This design was run with modified .lib files in place of the original ASAP7 PDK's. Gate delays, capacitances and power were changed (see the excerpt below), so these are not the results of the original ASAP7. The PDK's .lef, .gds and wire RC files are unchanged.

$ cat config.mk
export PLATFORM = asap7
export DESIGN_NAME = serial_comp_seq
export DESIGN_NICKNAME = d
export VERILOG_FILES = /design/src/rtl/serial_comp_seq.sv
export SDC_FILE = /design/constraint.sdc
export NUM_CORES = 1
export LEC_CHECK = 0
export BC_NLDM_LIB_FILES = /design/modified/asap7sc7p5t_AO_RVT_FF_nldm_211120.lib /design/modified/asap7sc7p5t_INVBUF_RVT_FF_nldm_220122.lib /design/modified/asap7sc7p5t_OA_RVT_FF_nldm_211120.lib /design/modified/asap7sc7p5t_SIMPLE_RVT_FF_nldm_211120.lib /design/modified/asap7sc7p5t_SEQ_RVT_FF_nldm_220123.lib
export BUFFER_PORTS_ARGS = -buffer_cell BUFx3_ASAP7_75t_R
export CAP_MARGIN = 10
export CELL_PAD_IN_SITES_DETAIL_PLACEMENT = 0
export CELL_PAD_IN_SITES_GLOBAL_PLACEMENT = 1
export CORE_MARGIN = 1
export CORE_UTILIZATION = 49
export CORNER = BC
export DETAILED_ROUTE_END_ITERATION = 8
export PLACE_DENSITY = 0.86
export REMOVE_ABC_BUFFERS = 1
export SKIP_LAST_GASP = 1
export SYNTH_ARGS = -nofsm -noshare
export SYNTH_HDL_FRONTEND = slang
export SYNTH_SLANG_ARGS = --single-unit
$ cat constraint.sdc
# times in ps, capacitances in fF
create_clock -name clk -period 420 [get_ports clk]
set_input_delay 84 -clock clk [delete_from_list [all_inputs] [get_ports clk]]
set_output_delay 84 -clock clk [all_outputs]
set_load 5 [all_outputs]
$ cat src/rtl/serial_comp_seq.sv
// Bit-serial unsigned magnitude comparator: scans A/B MSB-first, one bit pair per clock,
// and presents a registered one-hot gt/lt/eq result with a single-cycle done pulse.
module serial_comp_seq #(
  parameter int WIDTH = 8
) (
  input  logic             clk,
  input  logic             rst,
  input  logic             start,
  input  logic [WIDTH-1:0] a,
  input  logic [WIDTH-1:0] b,
  output logic             busy,
  output logic             done,
  output logic             gt,
  output logic             lt,
  output logic             eq
);

  localparam int IW = (WIDTH > 1) ? $clog2(WIDTH) : 1;

  typedef enum logic [1:0] {
    IDLE = 2'd0,
    RUN  = 2'd1,
    DONE = 2'd2
  } state_t;

  state_t           state_q, state_d;
  logic [WIDTH-1:0] a_q, a_d;
  logic [WIDTH-1:0] b_q, b_d;
  logic [IW-1:0]    idx_q, idx_d;
  logic             fgt_q, fgt_d;
  logic             flt_q, flt_d;
  logic             feq_q, feq_d;
  logic             gt_q, gt_d;
  logic             lt_q, lt_d;
  logic             eq_q, eq_d;
  logic             bit_a, bit_b;

  // Operands shift left each RUN edge, so the bit under examination is always the MSB.
  assign bit_a = a_q[WIDTH-1];
  assign bit_b = b_q[WIDTH-1];

  always_comb begin
    state_d = state_q;
    a_d     = a_q;
    b_d     = b_q;
    idx_d   = idx_q;
    fgt_d   = fgt_q;
    flt_d   = flt_q;
    feq_d   = feq_q;
    gt_d    = gt_q;
    lt_d    = lt_q;
    eq_d    = eq_q;
    unique case (state_q)
      IDLE: begin
        if (start) begin
          a_d     = a;
          b_d     = b;
          idx_d   = IW'(WIDTH - 1);
          feq_d   = 1'b1;
          fgt_d   = 1'b0;
          flt_d   = 1'b0;
          state_d = RUN;
        end
      end
      RUN: begin
        // Only the first differing pair decides; once eq drops the flags are frozen.
        if (feq_q && (bit_a != bit_b)) begin
          fgt_d = bit_a;
          flt_d = bit_b;
          feq_d = 1'b0;
        end
        a_d = a_q << 1;
        b_d = b_q << 1;
        if (idx_q == '0) begin
          gt_d    = fgt_d;
          lt_d    = flt_d;
          eq_d    = feq_d;
          state_d = DONE;
        end else begin
          idx_d = idx_q - IW'(1);
        end
      end
      DONE: begin
        state_d = IDLE;
      end
      default: begin
        state_d = IDLE;
      end
    endcase
  end

  always_ff @(posedge clk or posedge rst) begin
    if (rst) begin
      state_q <= IDLE;
      a_q     <= '0;
      b_q     <= '0;
      idx_q   <= '0;
      fgt_q   <= 1'b0;
      flt_q   <= 1'b0;
      feq_q   <= 1'b0;
      gt_q    <= 1'b0;
      lt_q    <= 1'b0;
      eq_q    <= 1'b0;
    end else begin
      state_q <= state_d;
      a_q     <= a_d;
      b_q     <= b_d;
      idx_q   <= idx_d;
      fgt_q   <= fgt_d;
      flt_q   <= flt_d;
      feq_q   <= feq_d;
      gt_q    <= gt_d;
      lt_q    <= lt_d;
      eq_q    <= eq_d;
    end
  end

  assign busy = (state_q != IDLE);
  assign done = (state_q == DONE);
  assign gt   = gt_q;
  assign lt   = lt_q;
  assign eq   = eq_q;

endmodule

$ cat asap7_excerpts/config.mk
# Excerpt of asap7/config.mk
# The design's config.mk overrides what is set with ?=.
export DONT_USE_CELLS          = *x1p*_ASAP7* *xp*_ASAP7*
export DONT_USE_CELLS          += SDF* ICG*
export PLACE_DENSITY ?= 0.60
export MIN_ROUTING_LAYER       ?= M2
export MIN_CLK_ROUTING_LAYER   ?= M4
export MAX_ROUTING_LAYER       ?= M7
$ cat asap7_excerpts/tech.lef
# Excerpt of asap7/lef/asap7_tech_1x_201209.lef
LAYER M2
  TYPE ROUTING ;
  DIRECTION HORIZONTAL ;
  WIDTH 0.018 ;
  PITCH 0.045 0.036 ;
END M2
LAYER M3
  TYPE ROUTING ;
  DIRECTION VERTICAL ;
  PITCH 0.036 ;
  WIDTH 0.018 ;
END M3
LAYER M4
  TYPE ROUTING ;
  DIRECTION HORIZONTAL ;
  PITCH 0.048 ;
  WIDTH 0.024 ;
END M4
LAYER M5
  TYPE ROUTING ;
  DIRECTION VERTICAL ;
  PITCH 0.048 ;
  WIDTH 0.024 ;
END M5
LAYER M6
  TYPE ROUTING ;
  DIRECTION HORIZONTAL ;
  PITCH 0.064 ;
  WIDTH 0.032 ;
END M6
LAYER M7
  TYPE ROUTING ;
  DIRECTION VERTICAL ;
  PITCH 0.064 ;
  WIDTH 0.032 ;
  TYPE ROUTING ;
  DIRECTION VERTICAL ;
END M7
# Excerpt of asap7/lef/asap7sc7p5t_28_R_1x_220121a.lef
SITE asap7sc7p5t
  CLASS CORE ;
  SIZE 0.054 BY 0.270 ;
END asap7sc7p5t
$ cat asap7_excerpts/setRC.tcl
# Excerpt of asap7/setRC.tcl
# kohm/um and fF/um, for estimates until the routed wires are extracted.
set_layer_rc -layer M2 -resistance 4.62311E-02 -capacitance 1.84542E-01
set_layer_rc -layer M3 -resistance 3.63251E-02 -capacitance 1.53955E-01
set_layer_rc -layer M4 -resistance 2.03083E-02 -capacitance 1.89434E-01
set_layer_rc -layer M5 -resistance 1.93005E-02 -capacitance 1.71593E-01
set_layer_rc -layer M6 -resistance 1.18619E-02 -capacitance 1.76146E-01
set_layer_rc -layer M7 -resistance 1.25311E-02 -capacitance 1.47030E-01
set_wire_rc -signal -resistance 3.23151E-02 -capacitance 1.73323E-01
set_wire_rc -clock -resistance 5.13971E-02 -capacitance 1.44549E-01
$ cat asap7_excerpts/modified/cells.lib
/* modified .lib: these are not the original PDK's values */
/* Excerpt of the modified library that the flow read. Cells: for some kinds of gate, the type with
   the most total area after synthesis of run 1. Some cells of the worst setup path after synthesis
   of run 1 are included. Some of that path's arcs have their delay table, with only the index
   points near the path's slews and loads. The other tables are samples, cut to their first index
   points. Units and nominal conditions, the same in each file, are given once. Other cells,
   attributes and tables are omitted. */
/* /design/modified/asap7sc7p5t_AO_RVT_FF_nldm_211120.lib (modified) */
library (asap7sc7p5t_AO_RVT_FF_nldm_211120) {
  delay_model : table_lookup;
  capacitive_load_unit (1,ff);
  leakage_power_unit : "1pW";
  time_unit : "1ps";
  voltage_unit : "1V";
  nom_voltage : 0.77;
  lu_table_template (delay_template_7x7_x1) {
    variable_1 : input_net_transition;
    variable_2 : total_output_net_capacitance;
  }
  power_lut_template (power_template_7x7_x1) {
    variable_1 : input_transition_time;
    variable_2 : total_output_net_capacitance;
  }
  cell (AOI21x1_ASAP7_75t_R) {
    area : 0.11664;
    leakage_power () {
      value : 98.567;
    }
    pin (Y) {
      direction : output;
      function : "(!A1 * !B) + (!A2 * !B)";
      timing () {
        related_pin : "A1";
        timing_sense : negative_unate;
        timing_type : combinational;
        cell_rise (delay_template_7x7_x1) {
          index_1 ("5, 10, 20");
          index_2 ("0.36, 0.72");
          values ( \
            "5.49069, 6.44402", \
            "6.35568, 7.41549", \
            "7.53913, 8.75946" \
          );
        }
      }
      internal_power () {
        related_pin : "B";
        when : "(!A1 * !A2)";
        rise_power (power_template_7x7_x1) {
          index_1 ("5, 10");
          index_2 ("0.36, 0.72");
          values ( \
            "0.207872, 0.210932", \
            "0.204374, 0.206072" \
          );
        }
      }
    }
    pin (A1) {
      direction : input;
      capacitance : 1.01663;
    }
    pin (A2) {
      direction : input;
      capacitance : 0.893611;
    }
    pin (B) {
      direction : input;
      capacitance : 1.01813;
    }
  }
}
/* /design/modified/asap7sc7p5t_INVBUF_RVT_FF_nldm_220122.lib (modified) */
library (asap7sc7p5t_INVBUF_RVT_FF_nldm_211120) {
  lu_table_template (delay_template_7x7_x1) {
    variable_1 : input_net_transition;
    variable_2 : total_output_net_capacitance;
  }
  cell (BUFx6f_ASAP7_75t_R) {
    area : 0.1458;
    leakage_power () {
      value : 375.739;
    }
    pin (Y) {
      direction : output;
      function : "A";
      timing () {
        related_pin : "A";
        timing_sense : positive_unate;
        timing_type : combinational;
        cell_rise (delay_template_7x7_x1) {
          index_1 ("10, 20");
          index_2 ("2.88, 5.76");
          values ( \
            "14.0307, 15.8898", \
            "16.8194, 18.7001" \
          );
        }
      }
    }
    pin (A) {
      direction : input;
      capacitance : 1.09319;
    }
  }
  cell (INVx1_ASAP7_75t_R) {
    area : 0.04374;
    leakage_power () {
      value : 73.3864;
    }
    pin (Y) {
      direction : output;
      function : "!A";
    }
    pin (A) {
      direction : input;
      capacitance : 0.560647;
    }
  }
  cell (INVx5_ASAP7_75t_R) {
    area : 0.10206;
    pin (Y) {
      direction : output;
      function : "!A";
      timing () {
        related_pin : "A";
        timing_sense : negative_unate;
        timing_type : combinational;
        cell_rise (delay_template_7x7_x1) {
          index_1 ("10, 20");
          index_2 ("2.88, 5.76, 11.52");
          values ( \
            "6.36667, 8.46708, 11.8346", \
            "8.30689, 11.1018, 15.3747" \
          );
        }
      }
    }
    pin (A) {
      direction : input;
      capacitance : 2.6473;
    }
  }
}
/* /design/modified/asap7sc7p5t_OA_RVT_FF_nldm_211120.lib (modified) */
library (asap7sc7p5t_OA_RVT_FF_nldm_211120) {
  lu_table_template (delay_template_7x7_x1) {
    variable_1 : input_net_transition;
    variable_2 : total_output_net_capacitance;
  }
  power_lut_template (power_template_7x7_x1) {
    variable_1 : input_transition_time;
    variable_2 : total_output_net_capacitance;
  }
  cell (OA211x2_ASAP7_75t_R) {
    area : 0.11664;
    leakage_power () {
      value : 121.956;
    }
    pin (Y) {
      direction : output;
      function : "(A1 * B * C) + (A2 * B * C)";
      timing () {
        related_pin : "A1";
        timing_sense : positive_unate;
        timing_type : combinational;
        cell_rise (delay_template_7x7_x1) {
          index_1 ("5, 10, 20");
          index_2 ("1.44, 2.88");
          values ( \
            "19.1654, 22.0211", \
            "20.5709, 23.3318", \
            "23.277, 26.1049" \
          );
        }
      }
      internal_power () {
        related_pin : "C";
        when : "(!A1 * A2 * B)";
        rise_power (power_template_7x7_x1) {
          index_1 ("5, 10");
          index_2 ("1.44, 2.88, 5.76");
          values ( \
            "0.159635, 0.163808, 0.170231", \
            "0.158154, 0.162186, 0.168665" \
          );
        }
      }
    }
    pin (A1) {
      direction : input;
      capacitance : 0.611518;
    }
    pin (A2) {
      direction : input;
      capacitance : 0.644573;
    }
    pin (B) {
      direction : input;
      capacitance : 0.493829;
    }
    pin (C) {
      direction : input;
      capacitance : 0.505405;
    }
  }
}
/* /design/modified/asap7sc7p5t_SIMPLE_RVT_FF_nldm_211120.lib (modified) */
library (asap7sc7p5t_SIMPLE_RVT_FF_nldm_250407) {
  lu_table_template (delay_template_7x7) {
    variable_1 : input_net_transition;
    variable_2 : total_output_net_capacitance;
  }
  cell (AND2x2_ASAP7_75t_R) {
    area : 0.08748;
    cell_leakage_power : 104.184;
    leakage_power () {
      value : 104.184;
    }
    pin (Y) {
      direction : output;
      function : "(A * B)";
      timing () {
        related_pin : "A";
        timing_sense : positive_unate;
        timing_type : combinational;
        cell_rise (delay_template_7x7) {
          index_1 ("5, 10, 20");
          index_2 ("2.88, 5.76");
          values ( \
            "18.3719, 23.0051", \
            "19.4163, 24.0434", \
            "21.2991, 25.9399" \
          );
        }
      }
    }
    pin (A) {
      direction : input;
      capacitance : 0.542906;
    }
    pin (B) {
      direction : input;
      capacitance : 0.553931;
    }
  }
  cell (NAND2x1_ASAP7_75t_R) {
    area : 0.08748;
    cell_leakage_power : 167.222;
    leakage_power () {
      value : 167.222;
    }
    pin (Y) {
      direction : output;
      function : "(!A) + (!B)";
      timing () {
        related_pin : "A";
        timing_sense : negative_unate;
        timing_type : combinational;
        cell_rise (delay_template_7x7) {
          index_1 ("5, 10, 20");
          index_2 ("0.72, 1.44");
          values ( \
            "7.75494, 9.7572", \
            "9.39398, 11.4082", \
            "12.2943, 14.6909" \
          );
        }
      }
    }
    pin (A) {
      direction : input;
      capacitance : 1.12214;
    }
    pin (B) {
      direction : input;
      capacitance : 1.12377;
    }
  }
  cell (NOR2x1_ASAP7_75t_R) {
    area : 0.08748;
    cell_leakage_power : 47.7078;
    leakage_power () {
      value : 47.7078;
    }
    pin (Y) {
      direction : output;
      function : "(!A * !B)";
      timing () {
        related_pin : "A";
        timing_sense : negative_unate;
        timing_type : combinational;
        cell_rise (delay_template_7x7) {
          index_1 ("5, 10, 20");
          index_2 ("0.72, 1.44, 2.88");
          values ( \
            "7.00172, 8.95111, 12.7639", \
            "8.25938, 10.271, 14.1028", \
            "9.87965, 12.278, 16.5358" \
          );
        }
      }
    }
    pin (A) {
      direction : input;
      capacitance : 1.15481;
    }
    pin (B) {
      direction : input;
      capacitance : 1.17044;
    }
  }
  cell (OR3x1_ASAP7_75t_R) {
    area : 0.08748;
    cell_leakage_power : 74.9909;
    leakage_power () {
      value : 74.9909;
    }
    pin (Y) {
      direction : output;
      function : "(A) + (B) + (C)";
      timing () {
        related_pin : "A";
        timing_sense : positive_unate;
        timing_type : combinational;
        cell_rise (delay_template_7x7) {
          index_1 ("5, 10, 20");
          index_2 ("0.72, 1.44, 2.88");
          values ( \
            "8.4877, 10.2562, 13.5709", \
            "9.68337, 11.4541, 14.7752", \
            "11.3166, 13.1128, 16.4794" \
          );
        }
      }
    }
    pin (A) {
      direction : input;
      capacitance : 0.555641;
    }
    pin (B) {
      direction : input;
      capacitance : 0.521209;
    }
    pin (C) {
      direction : input;
      capacitance : 0.549328;
    }
  }
  cell (TIEHIx1_ASAP7_75t_R) {
    area : 0.04374;
    cell_leakage_power : 1.02917;
    leakage_power () {
      value : 1.02917;
    }
    pin (H) {
      direction : output;
      function : "1";
    }
  }
  cell (XOR2x2_ASAP7_75t_R) {
    area : 0.16038;
    cell_leakage_power : 290.205;
    leakage_power () {
      value : 290.205;
    }
    pin (Y) {
      direction : output;
      function : "(A * !B) + (!A * B)";
      timing () {
        related_pin : "A";
        timing_sense : non_unate;
        timing_type : combinational;
        cell_rise (delay_template_7x7) {
          index_1 ("5, 10, 20");
          index_2 ("1.44, 2.88, 5.76");
          values ( \
            "27.6957, 30.7953, 36.0718", \
            "29.4549, 32.5595, 37.8349", \
            "32.5145, 35.6217, 40.9005" \
          );
        }
      }
    }
    pin (A) {
      direction : input;
      capacitance : 0.796661;
    }
    pin (B) {
      direction : input;
      capacitance : 0.865392;
    }
  }
}
/* /design/modified/asap7sc7p5t_SEQ_RVT_FF_nldm_220123.lib (modified) */
library (asap7sc7p5t_SEQ_RVT_FF_nldm_220123) {
  lu_table_template (delay_template_7x7) {
    variable_1 : input_net_transition;
    variable_2 : total_output_net_capacitance;
  }
  power_lut_template (passive_power_template_7x1) {
    variable_1 : input_transition_time;
  }
  cell (DFFASRHQNx1_ASAP7_75t_R) {
    area : 0.37908;
    leakage_power () {
      value : 221.178;
    }
    pin (QN) {
      direction : output;
      function : "IQN";
      timing () {
        related_pin : "CLK";
        timing_sense : non_unate;
        timing_type : rising_edge;
        cell_fall (delay_template_7x7) {
          index_1 ("5, 10");
          index_2 ("0.72, 1.44");
          values ( \
            "47.4791, 52.5729", \
            "49.471, 54.5713" \
          );
        }
      }
    }
    pin (CLK) {
      direction : input;
      capacitance : 0.407553;
      internal_power () {
        when : "(!D * !RESETN * !SETN * !QN)";
        rise_power (passive_power_template_7x1) {
          index_1 ("5, 10, 20");
          values ( \
            "0.28767, 0.283508, 0.279476" \
          );
        }
      }
    }
    pin (D) {
      direction : input;
      capacitance : 0.504977;
    }
    pin (RESETN) {
      direction : input;
      capacitance : 0.650356;
    }
    pin (SETN) {
      direction : input;
      capacitance : 0.943213;
    }
    ff (IQN,IQNN) {
      clear : "!SETN";
      clocked_on : "CLK";
      next_state : "!D";
      preset : "!RESETN";
    }
  }
}
(results with the modified .lib)
======== Use of the excerpt's cells after synthesis of run 1 ========
instances and area
  cell              number  total area (um^2)
  DFFASRHQNx1       27      10.235
  AOI21x1           17      1.983
  OA211x2           15      1.750
  OR3x1             14      1.225
  INVx1             26      1.137
  BUFx6f            6       0.875
  AND2x2            3       0.262
  NOR2x1            3       0.262
  NAND2x1           2       0.175
  XOR2x2            1       0.160
  INVx5             1       0.102
  TIEHIx1           1       0.044
  other types (13)  31      3.178
  all cells         147     21.389

======== Worst setup path after synthesis of run 1, arc by arc ========
Ideal clock, no wire load.
launch
  kind .................................... reg2out
  launch clock arrival .................... 0.0 ps
arc by arc
  cell         arc        transitions   input slew (ps)  load capacitance (fF)  cell delay (ps)  arrival at the output (ps)
  DFFASRHQNx1  CLK to QN  rise to fall  0.0              1.09                   48.1             48.1
  BUFx6f       A to Y     fall to fall  21.8             9.36                   22.2             70.3
  INVx5        A to Y     fall to rise  12.9             5.45                   9.0              79.3
  BUFx6f       A to Y     rise to rise  10.9             5.33                   15.9             95.2
  AND2x2       A to Y     rise to rise  9.6              5.00                   22.7             117.9
at the end point
  arrival ................................. 117.9 ps
  data required time ...................... 336.0 ps
  path slack .............................. 218.1 ps

(results with the modified .lib)
==> results of run 1 <==
## registers in the layout, indices dropped and copies added, names as in the netlist
name     cells
a_q          8
b_q          8
eq           1
feq_q        1
fgt_q        1
flt_q        1
gt           1
idx_q        3
lt           1
state_q      2
## worst max-delay path, stage by stage (launching register included)
cell and delay, ps:
DFFASRHQNx1 98, INVx5 22, AND2x2 24, BUFx3 19
## placed cells by master, fill, tap and decap left out, drive strengths merged, types with 2 or more instances in the layout
cell type	n
OAI22	2
NAND2	2
BUF	27
DFFASRHQN	27
OA211	15
OAI21	3
AND2	4
OR3	14
AO21	5
AO22	2
AOI21	17
INV	28
AND3	3
NOR2	3
TIEHI	27
OA21	6
## logic make-up after synthesis
group | synth area share (%)
other | 0.2045
buffers and inverters | 12.00
XOR/XNOR | 0.7498
flip-flops | 47.85
AO/OA/AOI/OAI | 27.81
AND/OR/NAND/NOR | 11.38
## through the flow
step           area [µm²]  utilization (%)
5_1_grt             24.96            58.95
3_3_place_gp        24.67            58.26
3_5_place_dp        24.67            58.26
4_1_cts             24.96            58.95
6_report            24.96            58.95
2_1_floorplan       21.26                -
## area by class of cell
type                    count  area, µm²
well taps                  48      1.400
repair buffers             23      2.012
fillers                   240      17.38
clock buffers               4     0.2916
tie cells                  27      1.181
flip-flops and latches     27      10.24
multi-input cells          80      8.544
inverters                  28      1.298
## final timing paths
kind / startpoint / to / cells after the start
max: state_q[1]$_DFFE_PP0P_ / done / 3
min: a_q[5]$_DFFE_PP0P_ / a_q[5]$_DFFE_PP0P_ / 1
max reg2reg: state_q[0]$_DFFE_PP0P_ / a_q[3]$_DFFE_PP0P_ / 4
min reg2reg: a_q[5]$_DFFE_PP0P_ / a_q[5]$_DFFE_PP0P_ / 1
max in group asynchronous: rst / state_q[0]$_DFFE_PP0P_ / 2
min in group asynchronous: rst / b_q[5]$_DFFE_PP0P_ / 2
## Yosys cell counts, drive strengths merged
library cell	n	share of area [%]
AND2	4	1.9
AND3	3	1.2
AO21	5	2.0
AO22	2	1.2
AO32	1	0.55
AOI21	17	9.3
AOI22	1	0.68
BUF	11	5.9
DFFASRHQN	27	48
INV	28	6.1
NAND2	2	0.82
NOR2	3	1.2
OA21	6	2.9
OA211	15	8.2
OAI21	3	1.6
OAI22	2	1.4
OR3	14	5.7
OR4	1	0.48
TIEHI	1	0.20
XOR2	1	0.75
## where the power goes
part	switching, mW	internal, mW
logic	0.123	0.0967
clock network	0.0240	0.00716
registers	0.0470	0.141
## routing by layer
layer  global-route usage [%]  routed length, µm  up-vias
M7                          0                  0        -
M3                      12.78                177       67
M2                      12.72                135      808
M6                          0                  0        0
M4                      1.975                 25       16
M1                          -                  -      550
M5                      2.471                 17        0
==> out/metrics.yaml, run 1 <==
fin_setup_tns_ps: 0
fin_skew_ps: 3.811
drtAntennaViolNets: 0
wl_per_cell_um: 1.498
power_uw: 437.9
numCtsBuffers: 3
clkLatencyLatePin_ps: 39
synthesis.area_um2: 21.39
viasPerCell: 6.080
grt_start_max_net_pins: 28
max_freq_mhz: 3463
maxCapViolations: 0
grt_pass1_vias: 1416
cts_tree: "done"
grt_usage_pct: 6.171
netlist-cell-type-count: 25
path_class: "register to output pin"
startpoint_type: "register"
cts_max_path_buffers: 2
start_util_pct: 50.52
grt_overflow_total: 0
io-pin-count: 24
hold_buffers: 0
synth_area_per_cell_um2: 0.1455
htreeDepth: 1
setup_ws_ps: 131.2
fin_crit_ps: 288.8
dr.pass1.iters: 2
grt_pass1_wl_um: 603
cts.clk_slew.worst_paths_ps: 31
vias: 1441
gp_congestion: 0.4754
fin_crit_sh_pct: 68.76
syn_to_final_growth_pct: 16.70
slew_violations: 0
rrSetupSlack_ps: 178
status: "finished clean"
relSlewSlack_pct: 54.50
rsz0062_at_grt: "false"
port_buffers: 23
min_path_type: "register to register"
wirelength_um: 355
synth-seq-cells: 27
fin_nets: 209
diodes: 0
cts.sinks: 27
crit_fanout: 18
p_leak_nw: 13.95
critPathArrivalTime_ps: 205
finalHoldViolCount: 0
worstSetupEndpointType: "output pin"
cts_resized: 0
p_per_area_nw_per_um2: 17540
layout-drive-gt1-share_pct: 29.10
stdcell_count: 237
dieWidth_um: 8.606
required_ps: 336
setup_violations: 0
drtIter0Drc: 32
cts_setup_buffers: 0
rows: 24
dpl.cell_count: 233
die_h_um: 8.606
drc: 0
dpl.hpwl_um: 260.9
fp.dieArea_um2: 74.06
hold_slack_ps: 47.29
yosysWarnings: 1
cts-root-buf: "BUFx2"
fp.coreArea_um2: 42.34
ir_drop_uv: 3349
synthCells: 147
place_ws_ps: 181.0
synth_seq_area_share_pct: 47.85
tightestPinTransition_ps: 145.6
(Power assumes the default switching activity.)
==> inputs of run 2 (changes only) <==
--- a/config.mk
+++ b/config.mk
@@ -11,10 +11,10 @@
 export CELL_PAD_IN_SITES_DETAIL_PLACEMENT = 0
 export CELL_PAD_IN_SITES_GLOBAL_PLACEMENT = 1
 export CORE_MARGIN = 1
-export CORE_UTILIZATION = 49
+export CORE_UTILIZATION = 41
 export CORNER = BC
 export DETAILED_ROUTE_END_ITERATION = 8
-export PLACE_DENSITY = 0.86
+export PLACE_DENSITY = 0.77
 export REMOVE_ABC_BUFFERS = 1
 export SKIP_LAST_GASP = 1
 export SYNTH_ARGS = -nofsm -noshare
==> constraint.sdc (replaced) <==
# times in ps, capacitances in fF
create_clock -name clk -period 260 [get_ports clk]
set_input_delay 52 -clock clk [delete_from_list [all_inputs] [get_ports clk]]
set_output_delay 52 -clock clk [all_outputs]
set_load 5 [all_outputs]
(results with the modified .lib)
==> run 2 against run 1 <==
Wire length grew 6.2%. Combinational power grew 69%. First-iteration DRC count grew 28%. Via count grew 0.28%. Global-route usage shrank 0.46 points. Cell area grew 1.5%.
==> out/metrics.yaml, run 2 (synthesis results as in run 1) <==
max_freq_mhz: 4447
drtIter0Drc: 41  # +28%
vias: 1445  # +0.28%
final_cell_mix: "DFFASRHQNx1 (27), TIEHIx1 (27), INVx1 (26), BUFx3 (26), AOI21x1 (17)"
p_per_area_nw_per_um2: 28230  # +61%
hold_buffers: 0  # unchanged
fp.coreArea_um2: 50.42  # +19%
numCtsBuffers: 3  # unchanged
setup_ws_ps: 35.12  # -96.10 ps
wirelength_um: 377  # +6.2%
status: "finished clean"
port_buffers: 23  # unchanged
stdcell_count: 244  # +3.0%
cpPeakStageDelay_ps: 72  # -26 ps
slew_violations: 0  # unchanged
maxCapViolations: 0  # unchanged
fin_setup_tns_ps: 0  # unchanged
wl_per_cell_um: 1.545  # +3.2%
diodes: 0  # unchanged
gp_congestion: 0.5160  # +8.5%
fin_skew_ps: 3.027  # -0.7837 ps
fin_crit_sh_pct: 86.49
die_h_um: 9.222  # +7.2%
fin_nets: 212  # +1.4%
dieWidth_um: 9.222  # +7.2%
cts_tree: "done"
place_ws_ps: 71.15  # -109.9 ps
cts.sinks: 27  # unchanged
required_ps: 208  # -128 ps
top_regs: "a_q: 8 flops, b_q: 8 flops, idx_q: 3 flops"
cts_resized: 0  # unchanged
drc: 0  # unchanged
path_cells: "BUFx3 -> NAND2x1 -> BUFx3"
crit_fanout: 9  # -9
grt_pass1_wl_um: 644  # +6.8%
critPathArrivalTime_ps: 173  # -32 ps
cts_max_path_buffers: 2  # unchanged
start_util_pct: 42.42  # -8.1 points
layout-drive-gt1-share_pct: 30.21  # +1.1 points
cts_setup_buffers: 0  # unchanged
io-pin-count: 24  # unchanged
relSlewSlack_pct: 52.23  # -2.3 points
dr.pass1.iters: 3  # +1
finalHoldViolCount: 0  # unchanged
rsz0062_at_grt: "false"
dpl.hpwl_um: 274.5  # +5.2%
cts.clk_slew.worst_paths_ps: 32  # about the same
grt_start_max_net_pins: 28  # unchanged
path_class: "register to output pin"
path_common_cell: "BUFx3"
htreeDepth: 1  # unchanged
grt_pass1_vias: 1428  # +0.85%
fp.dieArea_um2: 85.05  # +15%
syn_to_final_growth_pct: 18.47
ir_drop_uv: 5207  # +55%
rows: 26  # +8.3%
cts-root-buf: "BUFx2"
setup_violations: 0  # unchanged
tightestPinTransition_ps: 152.9  # +7.281 ps
fin_crit_ps: 224.9
worstSetupEndpointType: "output pin"
viasPerCell: 5.922  # -2.6%
nFillCells: 286  # +19%
startpoint_type: "register"
p_leak_nw: 14.36  # +3.0%
drtAntennaViolNets: 0  # unchanged
dpl.cell_count: 240  # +3.0%
final_util_pct: 50.26  # -8.7 points
grt_overflow_total: 0  # unchanged
min_path_type: "input port to register"
clkLatencyLatePin_ps: 38  # about the same
grt_usage_pct: 5.708  # -0.46 points
crit_slowest_cell: "DFFASRHQNx1"
[run 2: worst max-delay path, delay by kind of cell (launching register included)]
kind | cells | cell delay, ps
buf+inv | 2 | 50
flops | 1 | 72
simple gates | 1 | 12
[run 2: layout make-up]
cell class	instances	area, µm²	area share [%]
tap	52	1.516	5.984
clock buffer	4	0.2916	1.151
tie	27	1.181	4.661
sequential	27	10.24	40.39
multi-input combinational	80	8.544	33.72
inverter	28	1.298	5.121
timing repair buffer	26	2.274	8.976
[run 2: power breakdown]
part	switching, mW	total, mW	internal (mW)
registers	0.0658	0.293	0.227
clock network	0.0400	0.0516	0.0116
logic	0.213	0.371	0.158
[run 2: path summary, 6_finish.rpt]
check                                            start            endpoint  slack (ps)  cells past startpoint
worst min register to register      b_q[3]$_DFFE_PP0P_  b_q[3]$_DFFE_PP0P_          47                      1
min in group asynchronous                          rst  a_q[4]$_DFFE_PP0P_          36                      2
worst max-delay path            state_q[1]$_DFFE_PP0P_                busy          35                      3
max in group asynchronous                          rst   fgt_q$_DFFE_PP0P_         196                      2
worst max register to register  state_q[0]$_DFFE_PP0P_  a_q[6]$_DFFE_PP0P_          65                      4
worst min-delay path                              a[0]  a_q[0]$_DFFE_PP0P_          18                      2
[run 2: layer usage]
metal | share of wire (%) | track usage, % | up-vias | wire (µm)
M3 | 50 | 11.49 | 54 | 188
M4 | 5.0 | 1.522 | 19 | 19
M5 | 4.5 | 2.136 | 0 | 17
M7 | 0 | 0 | - | 0
M6 | 0 | 0 | 0 | 0
M2 | 40 | 12.65 | 816 | 152
M1 | - | - | 556 | -
[run 2: per-stage QoR]
stage	power (mW)	hold WS, ps	cell area [µm²]
after floorplan	0.6075	43.84	21.26
after global routing	0.7471	16.69	25.34
after global placement	0.6598	45.59	25.05
after CTS	0.7189	18.26	25.34
final	0.7154	18.43	25.34
after detailed placement	0.6693	46.08	25.05
